--- config.mk ---
export PLATFORM = ihp-sg13g2
export DESIGN_NAME = lsu_stage
export DESIGN_NICKNAME = d
export VERILOG_FILES = /design/src/rtl/lsu_stage_pkg.sv /design/src/rtl/lsu_align.sv /design/src/rtl/lsu_stage.sv
export SDC_FILE = /design/constraint.sdc
export NUM_CORES = 1
export LEC_CHECK = 0
export BUFFER_PORTS_ARGS = -buffer_cell sg13g2_buf_4
export CAP_MARGIN = 20
export CORE_AREA = 25 25 316 319
export CTS_CLUSTER_DIAMETER = 100
export DETAILED_ROUTE_END_ITERATION = 10
export DIE_AREA = 0 0 341 344
export PLACE_DENSITY = 0.44
export SLEW_MARGIN = 20
export SYNTH_ARGS = -nofsm -noshare
export SYNTH_HDL_FRONTEND = slang
export SYNTH_SLANG_ARGS = --single-unit
--- constraint.sdc ---
create_clock -name clk -period 1.31 [get_ports clk]
set_input_delay 0.0655 -clock clk [delete_from_list [all_inputs] [get_ports clk]]
set_output_delay 0.0655 -clock clk [all_outputs]
set_load 0.02 [all_outputs]
--- src/rtl/lsu_stage_pkg.sv ---
// Shared definitions for the LSU stage: access-size encodings, FSM states and
// the writeback control width used by both the execute and writeback stages.
package lsu_stage_pkg;

    localparam int LSU_WB_CTRL_W = 8;

    localparam logic [1:0] MEM_B = 2'd0;
    localparam logic [1:0] MEM_H = 2'd1;
    localparam logic [1:0] MEM_W = 2'd2;

    typedef enum logic [1:0] {
        IDLE = 2'd0,
        REQ  = 2'd1,
        WAIT = 2'd2
    } lsu_state_e;

    // Byte accesses never fault; an unused size code is treated like a word.
    function automatic logic is_misaligned(input logic [1:0] size, input logic [1:0] lo);
        case (size)
            MEM_B:   is_misaligned = 1'b0;
            MEM_H:   is_misaligned = lo[0];
            default: is_misaligned = (lo != 2'b00);
        endcase
    endfunction

endpackage

--- src/rtl/lsu_align.sv ---
// Byte-lane steering for the LSU: store strobes/data replication and
// load-data extraction with sign or zero extension.
module lsu_align
    import lsu_stage_pkg::*;
#(
    parameter int WIDTH = 32
) (
    input  logic [1:0]       i_size,
    input  logic [1:0]       i_addr_lo,
    input  logic             i_unsigned,
    input  logic [WIDTH-1:0] i_rs2,
    input  logic [WIDTH-1:0] i_rdata,
    output logic [3:0]       o_wstrb,
    output logic [WIDTH-1:0] o_wdata,
    output logic [WIDTH-1:0] o_ldata
);

    logic [WIDTH-1:0] w_shift;

    assign w_shift = i_rdata >> {i_addr_lo, 3'b000};

    always_comb begin
        o_wstrb = 4'b1111;
        o_wdata = i_rs2;
        o_ldata = w_shift;
        case (i_size)
            MEM_B: begin
                o_wstrb = 4'b0001 << i_addr_lo;
                o_wdata = {4{i_rs2[7:0]}};
                o_ldata = {{24{~i_unsigned & w_shift[7]}}, w_shift[7:0]};
            end
            MEM_H: begin
                o_wstrb = 4'b0011 << i_addr_lo;
                o_wdata = {2{i_rs2[15:0]}};
                o_ldata = {{16{~i_unsigned & w_shift[15]}}, w_shift[15:0]};
            end
            default: ;
        endcase
    end

endmodule

--- src/rtl/lsu_stage.sv ---
// RV32 memory-access stage: issues loads/stores on a valid/ready bus and
// holds a one-entry registered result for writeback.
module lsu_stage
    import lsu_stage_pkg::*;
#(
    parameter int WIDTH     = 32,
    parameter int WB_CTRL_W = LSU_WB_CTRL_W
) (
    input  logic                 clk,
    input  logic                 rst,
    input  logic                 ex_valid,
    output logic                 ex_ready,
    input  logic [WIDTH-1:0]     ex_alu_result,
    input  logic [WIDTH-1:0]     ex_rs2_data,
    input  logic [WIDTH-1:0]     ex_pc,
    input  logic [WIDTH-1:0]     ex_inst,
    input  logic                 ex_mem_ren,
    input  logic                 ex_mem_wen,
    input  logic [1:0]           ex_mem_size,
    input  logic                 ex_mem_unsigned,
    input  logic [WB_CTRL_W-1:0] ex_wb_ctrl,
    output logic                 mem_req_valid,
    input  logic                 mem_req_ready,
    output logic                 mem_req_wen,
    output logic [WIDTH-1:0]     mem_req_addr,
    output logic [WIDTH-1:0]     mem_req_wdata,
    output logic [3:0]           mem_req_wstrb,
    input  logic                 mem_resp_valid,
    input  logic [WIDTH-1:0]     mem_resp_rdata,
    output logic                 wb_valid,
    input  logic                 wb_ready,
    output logic [WIDTH-1:0]     wb_data,
    output logic [WIDTH-1:0]     wb_pc,
    output logic [WIDTH-1:0]     wb_inst,
    output logic [WB_CTRL_W-1:0] wb_ctrl,
    output logic                 wb_misalign
);

    lsu_state_e r_state, w_state_nxt;

    logic [WIDTH-1:0]     r_addr, r_rs2, r_pc, r_inst;
    logic [1:0]           r_size;
    logic                 r_uns, r_wen;
    logic [WB_CTRL_W-1:0] r_ctrl;

    logic                 r_wb_valid, r_wb_misalign;
    logic [WIDTH-1:0]     r_wb_data, r_wb_pc, r_wb_inst;
    logic [WB_CTRL_W-1:0] r_wb_ctrl;

    logic             w_accept, w_is_mem, w_misalign, w_issue, w_resp;
    logic [3:0]       w_wstrb;
    logic [WIDTH-1:0] w_wdata, w_ldata;

    assign w_accept   = ex_valid && ex_ready;
    assign w_is_mem   = ex_mem_ren || ex_mem_wen;
    assign w_misalign = is_misaligned(ex_mem_size, ex_alu_result[1:0]);
    assign w_issue    = w_accept && w_is_mem && !w_misalign;
    // Responses outside WAIT (e.g. left over from before a reset) are dropped.
    assign w_resp     = (r_state == WAIT) && mem_resp_valid;

    always_ff @(posedge clk or negedge rst) begin
        if (!rst) r_state <= IDLE;
        else      r_state <= w_state_nxt;
    end

    always_comb begin
        w_state_nxt   = r_state;
        ex_ready      = 1'b0;
        mem_req_valid = 1'b0;
        case (r_state)
            IDLE: begin
                ex_ready = !r_wb_valid || wb_ready;
                if (w_issue) w_state_nxt = REQ;
            end
            REQ: begin
                mem_req_valid = 1'b1;
                if (mem_req_ready) w_state_nxt = WAIT;
            end
            WAIT: begin
                if (mem_resp_valid) w_state_nxt = IDLE;
            end
            default: w_state_nxt = IDLE;
        endcase
    end

    always_ff @(posedge clk or negedge rst) begin
        if (!rst) begin
            r_addr <= '0;
            r_rs2  <= '0;
            r_pc   <= '0;
            r_inst <= '0;
            r_size <= '0;
            r_uns  <= 1'b0;
            r_wen  <= 1'b0;
            r_ctrl <= '0;
        end else if (w_issue) begin
            r_addr <= ex_alu_result;
            r_rs2  <= ex_rs2_data;
            r_pc   <= ex_pc;
            r_inst <= ex_inst;
            r_size <= ex_mem_size;
            r_uns  <= ex_mem_unsigned;
            r_wen  <= ex_mem_wen;
            r_ctrl <= ex_wb_ctrl;
        end
    end

    lsu_align #(.WIDTH(WIDTH)) u_align (
        .i_size     (r_size),
        .i_addr_lo  (r_addr[1:0]),
        .i_unsigned (r_uns),
        .i_rs2      (r_rs2),
        .i_rdata    (mem_resp_rdata),
        .o_wstrb    (w_wstrb),
        .o_wdata    (w_wdata),
        .o_ldata    (w_ldata)
    );

    assign mem_req_wen   = r_wen;
    assign mem_req_addr  = {r_addr[WIDTH-1:2], 2'b00};
    assign mem_req_wdata = w_wdata;
    assign mem_req_wstrb = r_wen ? w_wstrb : 4'b0000;

    // A memory op is only accepted while the output register is free, so it
    // is always empty by the time the response lands in WAIT.
    always_ff @(posedge clk or negedge rst) begin
        if (!rst) begin
            r_wb_valid    <= 1'b0;
            r_wb_misalign <= 1'b0;
            r_wb_data     <= '0;
            r_wb_pc       <= '0;
            r_wb_inst     <= '0;
            r_wb_ctrl     <= '0;
        end else if (w_accept && (!w_is_mem || w_misalign)) begin
            r_wb_valid    <= 1'b1;
            r_wb_misalign <= w_is_mem;
            r_wb_data     <= w_is_mem ? '0 : ex_alu_result;
            r_wb_pc       <= ex_pc;
            r_wb_inst     <= ex_inst;
            r_wb_ctrl     <= ex_wb_ctrl;
        end else if (w_resp) begin
            r_wb_valid    <= 1'b1;
            r_wb_misalign <= 1'b0;
            r_wb_data     <= r_wen ? r_addr : w_ldata;
            r_wb_pc       <= r_pc;
            r_wb_inst     <= r_inst;
            r_wb_ctrl     <= r_ctrl;
        end else if (r_wb_valid && wb_ready) begin
            r_wb_valid    <= 1'b0;
            r_wb_misalign <= 1'b0;
        end
    end

    assign wb_valid    = r_wb_valid;
    assign wb_misalign = r_wb_misalign;
    assign wb_data     = r_wb_data;
    assign wb_pc       = r_wb_pc;
    assign wb_inst     = r_wb_inst;
    assign wb_ctrl     = r_wb_ctrl;

endmodule

## Yosys cells after proc, flatten, opt, wreduce, memory -nomap -nowiden

Index checks and enable logic that the tools add are counted.
W data, S select, Z words.

- Bitwise logic cells: 3
- Shift operators: 3
- Equal/unequal tests: 7
- Reductions and logical operators: 19
- Multiplexer cells: 26

Operators with widths:

| kind | count |
|---|---|
| $mux W32 | 8 |
| $pmux W32 S2 | 2 |
| $shr A32 B5 Y32 | 1 |
| $mux W8 | 2 |
| $pmux W4 S2 | 1 |
| $mux W1 | 7 |
| $eq A2 B1 Y1 const B | 3 |
| $logic_and A1 B1 Y1 | 6 |
| $logic_not A2 Y1 | 3 |
| $mux W2 | 3 |
| $ne A2 B2 Y1 const B | 3 |
| $pmux W2 S3 | 1 |
| $mux W4 | 1 |
| $reduce_bool A2 Y1 | 2 |
| $shl A1 B2 Y4 const A | 1 |
| $shl A2 B2 Y4 const A | 1 |
| $logic_not A1 Y1 | 3 |
| $logic_or A1 B1 Y1 | 3 |
| $reduce_and A3 Y1 | 1 |
| $reduce_bool A3 Y1 | 1 |
| $and A1 B1 Y1 | 2 |
| $eq A2 B2 Y1 const B | 1 |
| $pmux W1 S2 | 1 |
| $not A1 Y1 | 1 |

- Input bits: 179
- Register bits: 248

## Logic depth before layout (Yosys ltp)

Gate-level depths: netlist of run 1.

- Depth in word-level cells: 8
- Depth in mapped cells: 9
- Depth with buffers taken out: 5

## By module

Synthesis of run 1 repeated with hierarchy kept, for this count alone.

- Cells, all modules: 1032
- Area, all modules: 22772.2 um2

Modules (own cells, without submodules):

| module | cells each | times used | area each (um2) |
|---|---|---|---|
| lsu_stage | 839 | 1 | 20751.3 |
| lsu_align | 193 | 1 | 2020.9 |

## Worst setup path before layout of run 1

No wires, ideal clock.

- Path type: reg2reg
- Start: reg r_addr[0]
- End: reg r_wb_data[22], in the netlist wb_data[22]
- Slack: 0.132 ns
- Data required time: 1.182 ns
- Library setup time: 0.128 ns
- Buffers on the path: 3
- Cell stages (with the launch flop): 9
- Arrival: 1.050 ns
- Cell sequence: dfrbpq_1 buf_16 nor2b_2 buf_8 a22oi_1 nor4_2 buf_8 nor3_1 o21ai_1

- Word-level cells in the longest chain between the ends: 6
- Elaborated cells between the ends (all ways): 7

RTL lines:

| item | line | text |
|---|---|---|
| from (decl) | lsu_stage.sv:41 | `logic [WIDTH-1:0] r_addr, r_rs2, r_pc, r_inst;` |
| from (signal assigned) | lsu_stage.sv:97 | `r_addr <= ex_alu_result;` |
| $shr A32 B5 Y32 * | lsu_align.sv:20 | `assign w_shift = i_rdata >> {i_addr_lo, 3'b000};` |
| $and A1 B1 Y1 (on tied branches) | lsu_align.sv:35, lsu_align.sv:30 |  |
| $pmux W32 S2 * | lsu_align.sv:26 | `case (i_size)` |
| $mux W32 * | lsu_stage.sv:144 | `r_wb_data <= r_wen ? r_addr : w_ldata;` |
| $mux W32 * | lsu_stage.sv:141 | `end else if (w_resp) begin` |
| $mux W32 * | lsu_stage.sv:134 | `end else if (w_accept && (!w_is_mem \|\| w_misalign)) begin` |
| to (signal assigned) | lsu_stage.sv:137 | `r_wb_data <= w_is_mem ? '0 : ex_alu_result;` |
| to (signal assigned) | lsu_stage.sv:144 |  |
| to (decl) | lsu_stage.sv:47 | `logic [WIDTH-1:0] r_wb_data, r_wb_pc, r_wb_inst;` |

Every way passes the cells marked *; elsewhere a longest branch is shown, timed or not. The select of a mux whose other input is x is not followed.
A chain may end at the register's enable or synchronous reset.

## Final worst setup path of run 1

- Start: reg r_addr[1]
- End: reg r_wb_data[27], in the netlist wb_data[27]

The elaborated chain is that of the path after synthesis.

==> impl_metrics.tcl, run 1 <==
set metrics [dict create \
    status "complete, no violations" \
    finClkSkew_ns 0.008190 \
    vias 9683 \
    drc 0 \
    finalWorstSetupSlack_ns 0.05537 \
    clk_path_buf_depth 3 \
    max-vdd-ir-drop_mv 20.73 \
    yosys.area.top_type "dfrbpq_1" \
    grt_usage 0.06999 \
    wl_metal2_mm 32.48 \
    final_nets 1848 \
    postSynthAreaPerCell_sq_um 19.98 \
    holdCritPathClass "primary input to flip-flop" \
    grt_pass1_wl_mm 90.42 \
    routed_wl_mm 63.86 \
    fin_crit_sh 0.9577 \
    post_drt_wl_per_cell_um 38.04 \
    synthFlopType "dfrbpq_1" \
    utilization 0.3760 \
    slew_headroom 0.8707 \
    cts_tree "done" \
    powerDensity_nw_per_um2 1167 \
    dpl_worst_slack_ns -0.1728 \
    synth-seq-cells 248 \
    path_max_fanout 8 \
    synth_top_area_frac 0.5808 \
    cap_violations 0 \
    arrival_ns 1.40 \
    worst-path-buf-inv 3 \
    grt_pass1_vias 11074 \
    die_area_sq_um 117300 \
    leakage_nw 3602 \
    whs_path_depth 3 \
    dieHeight_um 344 \
    hpwl_mm 51.81 \
    finalSetupViolCount 0 \
    areaGrowthSynthToFinish_pct 51.91 \
    rr_endpoint "wb_data[27]" \
    die_w_um 341 \
    final_common_cell "buf_4" \
    wl_metal4_um 187 \
    clock_sinks 248 \
    drv_fanout 0 \
    h-tree-depth 3 \
    period_needed_ns 1.255 \
    ios 356 \
    place.gp.congestion 0.5731 \
    n_antenna_cell 0 \
    tapCellCount 0 \
    clkTransAtPathRegs_ns 0.03 \
    finalPower_mw 37.10 \
    final_cells 1679 \
    cpLargestDelayFamily "buffers and inverters" \
    hp-start "wb_ready" \
    highest_layer "Metal5" \
    yosysSeqAreaShare 0.5808 \
    vias_per_cell 5.767 \
    overflow 0 \
    grt_max_degree 9 \
    cts_made_buffers 42 \
    wl_metal3_mm 31.17 \
    ys_types 32 \
    start_util 0.2475 \
    rows 77 \
    layout_common_cells "buf_4, dfrbpq_1, mux2_1" \
    drtAntennaViolNets 0 \
    cts-root-buf "buf_16" \
    reg2reg_depth 8 \
    drive_above_1_share 0.3091 \
    maxSlewViolCount 0 \
    fmax_ghz 0.7970 \
    io_buffers 353 \
    holdPathEnd "wb_valid" \
    path_class "flip-flop to flip-flop" \
    r2r_setup_slack_ns 0.06 \
    synth_warnings 1 \
    rsz0062_at_grt "true" \
    critPathLaunchType "flip-flop" \
    cpMaxStageDelayCell "mux2_2" \
    cp_slowest_stage_delay_ns 0.22 \
    synth_area_sq_um 20920 \
    cp-end-kind "flip-flop" \
    final_hold_viol_count 0 \
    dp_cells 1474 \
    tightest_slew_ns 0.3241 \
    drtPass1Iterations 4 \
    netlist_top_cells_area "dfrbpq_1, mux2_1, o21ai_1, a22oi_1, buf_1" \
    clk_latency_ns 0.27 \
    core_sq_um 84520 \
    crit_chain "mux2_2, a22oi_1, nor4_2, buf_2, buf_8, buf_1, nor3_1, o21ai_1" \
    cp.required_ns 1.46 \
    antenna_found_initial 1 \
    syn_inst 1047 \
    drtIter0Drc 357 \
    r2r-start "r_addr[1]" \
]
cells by family (layout without fill, tap and decap cells):
logic type,Yosys count,count (layout),share of synthesized area
and+or+nand+nor,143,143,0.05889
other,1,2,0.0003469
muxes,173,173,0.1520
DFF,248,248,0.5808
buffers and inverters,201,832,0.07398
AOI/OAI and AO/OA,281,281,0.1340
cell usage after synthesis, types with 12 or more instances:
cell	count
and2_1	32
nor3_1	17
nor2_1	17
dfrbpq_1	248
mux2_1	170
buf_1	83
a221oi_1	12
nand2_1	43
buf_2	22
o21ai_1	136
inv_1	82
a22oi_1	100
a21oi_1	30
layer usage:
| metal | GRT usage | up-vias |
|---|---|---|
| Metal1 | - | 5110 |
| Metal2 | 0.1592 | 4523 |
| Metal3 | 0.1237 | 48 |
| Metal4 | 0.0003270 | 2 |
| Metal5 | 0 | - |
cell type report:
type	count	area [sq um]
clock inverter	3	23.59
multi-input combinational	597	7305
clock buffer	51	2292
inverter	83	455.4
tie	2	14.52
timing repair buffer	695	9538
sequential	248	12160
fill	5188	52740
worst max path at each step:
stage / to / startpoint / depth (start not counted)
3_5_place_dp: wb_data[22] / r_addr[0] / 7
4_1_cts: wb_data[2] / r_addr[0] / 7
5_1_grt: wb_data[3] / r_addr[0] / 7
6_report: wb_data[27] / r_addr[1] / 8
2_1_floorplan: wb_data[22] / r_addr[0] / 8
3_3_place_gp: r_addr[1] / ex_mem_wen / 9
worst reg2reg max path, delay by kind of cell (launching register included):
kind | cells | stage delay, ns
buf+inv | 3 | 0.32
mux | 1 | 0.22
flops | 1 | 0.21
compound gates | 2 | 0.20
simple gates | 2 | 0.19
power breakdown:
group | switching (mW) | internal, mW | total [mW]
combinational | 5.85 | 6.27 | 12.1
clock | 2.59 | 5.61 | 8.21
sequential | 1.52 | 15.3 | 16.8
sequential cells by signal, indices dropped and copies added, names as in the netlist, 32 cells and up:
name / cells
r_pc: 32
r_inst: 32
r_addr: 32
wb_inst: 32
r_rs2: 32
wb_data: 32
wb_pc: 32
what timing repair did:
action                     in CTS  in global routing
gates resized for setup        18                 25
hold endpoints to repair      245                  0
setup buffers                   0                  7
hold buffers                  144                  0
setup endpoints to repair     113                125
pin swaps                       2                  6
stage by stage:
stage / area [sq um] / hold slack [ns] / TNS [ns]
floorplan: 20930 / 0.1464 / 0
global placement: 26880 / 0.2395 / -23.13
detailed placement: 26890 / 0.2396 / -17.30
CTS: 31610 / 0.02405 / 0
global route: 31780 / 0.01533 / -0.01658
finish: 31780 / 0.04226 / 0
No activity file was read; power rests on OpenSTA's default activity.
==> run 2, diff against run 1 <==
--- a/config.mk
+++ b/config.mk
@@ -7,10 +7,10 @@
 export LEC_CHECK = 0
 export BUFFER_PORTS_ARGS = -buffer_cell sg13g2_buf_4
 export CAP_MARGIN = 20
-export CORE_AREA = 25 25 316 319
+export CORE_AREA = 25 25 231 439
 export CTS_CLUSTER_DIAMETER = 100
 export DETAILED_ROUTE_END_ITERATION = 10
-export DIE_AREA = 0 0 341 344
+export DIE_AREA = 0 0 256 464
 export PLACE_DENSITY = 0.44
 export SLEW_MARGIN = 20
 export SYNTH_ARGS = -nofsm -noshare
==> impl_metrics.tcl, run 2 (synthesized netlist as in run 1, its figures left out) <==
set metrics [dict create \
    status "complete, no violations" \
    rsz0062_at_grt "true" \
    n_antenna_cell 0 \
    final_common_cell "buf_4" \
    utilization 0.3709 \
    fin_crit_sh 0.9494 \
    clkTransAtPathRegs_ns 0.03 \
    drive_above_1_share 0.3070 \
    cts-root-buf "buf_16" \
    path_max_fanout 5 \
    reg2reg_depth 6 \
    start_util 0.2472 \
    ios 356 \
    arrival_ns 1.38 \
    finClkSkew_ns 0.003681 \
    cp-end-kind "flip-flop" \
    whs_path_depth 2 \
    hpwl_mm 51.84 \
    critPathLaunchType "flip-flop" \
    clk_latency_ns 0.26 \
    vias 9843 \
    clock_sinks 248 \
    die_w_um 256 \
    drtAntennaViolNets 0 \
    layout_common_cells "buf_4, dfrbpq_1, mux2_1" \
    dieHeight_um 464 \
    drtIter0Drc 334 \
    powerDensity_nw_per_um2 1144 \
    holdCritPathClass "primary input to flip-flop" \
    leakage_nw 3620 \
    die_area_sq_um 118800 \
    vias_per_cell 5.926 \
    antenna_found_initial 0 \
    grt_pass1_vias 11148 \
    maxSlewViolCount 0 \
    grt_pass1_wl_mm 90.32 \
    slew_headroom 0.8913 \
    path_class "flip-flop to flip-flop" \
    cts_made_buffers 40 \
    drc 0 \
    final_nets 1841 \
    areaGrowthSynthToFinish_pct 50.04 \
    post_drt_wl_per_cell_um 37.80 \
    tightest_slew_ns 0.2726 \
    cp.required_ns 1.45 \
    drtPass1Iterations 4 \
    clk_path_buf_depth 3 \
    fmax_ghz 0.8040 \
    tapCellCount 0 \
    core_sq_um 84650 \
    overflow 0 \
    h-tree-depth 3 \
    rows 109 \
    period_needed_ns 1.244 \
    final_hold_viol_count 0 \
    finalSetupViolCount 0 \
    setup_tns_ns 0 \
    cap_violations 0 \
    max-vdd-ir-drop_mv 19.44 \
    cts_tree "done" \
    grt_max_degree 9 \
    r2r_setup_slack_ns 0.07 \
    place.gp.congestion 0.6017 \
    grt_usage 0.06883 \
    finalPower_mw 35.93 \
    drv_fanout 0 \
    routed_wl_mm 62.78 \
    io_buffers 353 \
]
[run 2: per-stage QoR]
stage	hold slack (ns)	instance area [sq um]	instances	setup WS, ns
after CTS	0.001878	31190	1654	0.01600
final	0.02113	31390	1661	0.06628
after detailed placement	0.2340	27010	1473	0.01771
after global routing	0.0004617	31390	1661	-0.007915
after global placement	0.2385	26980	1469	0.07966
after floorplan	0.1464	20930	1048	0.1324
[run 2: critical path, cell delays in order, from the launching register on]
cell      delay [ns]
dfrbpq_1        0.23
mux2_1          0.21
a22oi_1         0.13
o21ai_1         0.11
buf_1           0.15
nor3_1          0.20
o21ai_1         0.10
[run 2: power by group]
group / switching [mW] / internal, mW
combinational: 5.80 / 6.33
sequential: 1.64 / 15.3
clock: 2.35 / 4.56
total: 9.79 / 26.1
[run 2: repair_timing]
action,4_1_cts,5_1_grt
setup buffers,0,6
endpoints found under the hold margin,202,1
resized for setup,9,29
setup endpoints to repair,22,106
pin swaps,0,5
hold buffers,140,1
[run 2: area by class of cell]
cell class | instances | area [sq um]
fill | 5227 | 53250
sequential | 248 | 12150
timing repair buffer | 690 | 9649
multi-input combinational | 597 | 7263
clock buffer | 41 | 1860
inverter | 83 | 455.4
tie | 2 | 14.52
[run 2: worst paths after layout]
kind	from	to
worst max-delay path	r_addr[1]	wb_data[25]
worst min-delay path	ex_wb_ctrl[0]	r_ctrl[0]
worst max register to register	r_addr[1]	wb_data[25]
worst min register to register	wb_pc[16]	wb_pc[16]
max in group asynchronous	rst	wb_pc[25]
min in group asynchronous	rst	wb_data[0]
[run 2: metal layers]
metal / vias to the layer above / wire [um] / global-route usage
Metal5: - / 0 / 0
Metal4: 0 / 501 / 0
Metal3: 74 / 36920 / 0.1428
Metal2: 4687 / 25360 / 0.1299
Metal1: 5082 / - / -
==> run 3, diff against run 2 <==
--- a/config.mk
+++ b/config.mk
@@ -7,11 +7,11 @@
 export LEC_CHECK = 0
 export BUFFER_PORTS_ARGS = -buffer_cell sg13g2_buf_4
 export CAP_MARGIN = 20
-export CORE_AREA = 25 25 231 439
+export CORE_AREA = 25 25 167 310
 export CTS_CLUSTER_DIAMETER = 100
 export DETAILED_ROUTE_END_ITERATION = 10
-export DIE_AREA = 0 0 256 464
-export PLACE_DENSITY = 0.44
+export DIE_AREA = 0 0 192 335
+export PLACE_DENSITY = 0.81
 export SLEW_MARGIN = 20
 export SYNTH_ARGS = -nofsm -noshare
 export SYNTH_HDL_FRONTEND = slang
==> impl_metrics.tcl, run 3 (synthesized netlist as in run 1, its figures left out) <==
set metrics [dict create \
    ios 356 \
    post_drt_wl_per_cell_um 39.68 \
    drtIter0Drc 764 \
    drc 0 \
    vias_per_cell 6.630 \
    routed_wl_mm 64.47 \
    clk_latency_ns 0.25 \
    areaGrowthSynthToFinish_pct 46.10 \
    overflow 0 \
    drtPass1Iterations 8 \
    layout_common_cells "buf_4, dfrbpq_1, mux2_1" \
    arrival_ns 1.37 \
    cp-end-kind "flip-flop" \
    fin_crit_sh 0.9751 \
    cp_slowest_stage_delay_ns 0.24 \
    final_common_cell "buf_4" \
    h-tree-depth 3 \
    dpl_worst_slack_ns -0.07295 \
    rows 75 \
    slew_headroom 0.8969 \
    die_area_sq_um 64320 \
    drtAntennaViolNets 0 \
    io_buffers 353 \
    antenna_found_initial 0 \
    cts-root-buf "buf_16" \
    cpMaxStageDelayCell "dfrbpq_1" \
    path_class "flip-flop to flip-flop" \
    powerDensity_nw_per_um2 1176 \
    status "complete, no violations" \
    intPower_mw 25.81 \
    fmax_ghz 0.7829 \
    rsz0062_at_grt "true" \
    dieHeight_um 335 \
    final_hold_viol_count 0 \
    critPathLaunchType "flip-flop" \
    leakage_nw 953.5 \
    die_w_um 192 \
    holdCritPathClass "primary input to flip-flop" \
    finalWorstSetupSlack_ns 0.03268 \
    setup_tns_ns 0 \
    final_cells 1625 \
    clock_sinks 248 \
    n_antenna_cell 0 \
    drive_above_1_share 0.2978 \
    switchingPower_mw 10.15 \
    cap_violations 0 \
    nFillCells 1352 \
    clk_path_buf_depth 3 \
    p_sw_frac 0.2822 \
    vias 10773 \
    hpwl_mm 45.65 \
    grt_pass1_wl_mm 91.11 \
    clkTransAtPathRegs_ns 0.02 \
    final_nets 1805 \
    p_clk_frac 0.189 \
    finClkSkew_ns 0.006840 \
    start_util 0.5230 \
    path_max_fanout 8 \
    maxSlewViolCount 0 \
    dp_cells 1465 \
    tightest_slew_ns 0.2586 \
    grt_max_degree 9 \
    finalSetupViolCount 0 \
    tapCellCount 0 \
    grt_usage 0.1289 \
    grt_pass1_vias 10919 \
    place.gp.congestion 0.6174 \
    p_seq_frac 0.475 \
    cp.required_ns 1.41 \
    cts_made_buffers 40 \
    crit_chain "nand2b_2, and3_1, a21o_2, buf_4, buf_2, o21ai_1" \
    period_needed_ns 1.277 \
    r2r_setup_slack_ns 0.03 \
    cts_tree "done" \
    drv_fanout 0 \
    max-vdd-ir-drop_mv 34.47 \
    finalPower_mw 35.96 \
    core_sq_um 40010 \
    comb_power_share 0.336 \
]
run 3: repair_timing:
| item | in CTS | in global routing |
|---|---|---|
| gates cloned | 0 | 0 |
| setup endpoints to repair | 7 | 163 |
| resized for setup | 6 | 32 |
| setup buffers | 0 | 2 |
| pin swaps | 0 | 4 |
| hold buffers | 107 | 10 |
| endpoints found under the hold margin | 127 | 11 |
run 3: final timing paths:
path,from,endpoint,cells after the start
worst min-delay path,ex_alu_result[18],r_addr[18],2
worst max-delay path,wb_valid,wb_inst[12],6
min in group asynchronous,rst,r_inst[11],2
worst max register to register,wb_valid,wb_inst[12],6
worst min register to register,wb_misalign,wb_misalign,2
max in group asynchronous,rst,r_inst[20],3
run 3: per-layer routing:
layer	wire [um]	track usage	vias up
Metal5	13	0	-
Metal4	3934	0.007911	4
Metal3	31170	0.2175	555
Metal2	29350	0.2982	5194
Metal1	-	-	5020
run 3: layout make-up:
type,instances,area (sq um),area share
tie cells,2,14.52,0.0004748
multi-input cells,597,7254,0.2373
clock buffers,41,1860,0.06084
flip-flops and latches,248,12150,0.3976
inverters,83,453.6,0.01484
repair buffers,654,8834,0.2890
run 3: metrics by stage:
| step | cell area, sq um | util | hold WS (ns) |
|---|---|---|---|
| global placement | 26660 | 0.6665 | 0.2346 |
| CTS | 30290 | 0.7572 | 0.0004765 |
| finish | 30570 | 0.7641 | 0.02209 |
| floorplan | 20930 | - | 0.1464 |
| detailed placement | 26660 | 0.6665 | 0.2392 |
| global route | 30570 | 0.7641 | 0.001015 |
run 3: power by group through the flow:
| stage | clock, mW | sequential (mW) | combinational, mW |
|---|---|---|---|
| floorplan | 0 | 17.1 | 5.45 |
| CTS | 6.74 | 16.9 | 11.7 |
| finish | 6.80 | 17.1 | 12.1 |
| detailed placement | 0 | 16.9 | 11.3 |
| global route | 7.04 | 17.3 | 12.8 |
| global placement | 0 | 16.8 | 11.1 |
run 3: worst max-delay path, delay by kind of cell (launching register included):
| family | cells | cell delay, ns |
|---|---|---|
| flops | 1 | 0.24 |
| compound gates | 2 | 0.37 |
| simple gates | 2 | 0.24 |
| buf+inv | 2 | 0.26 |
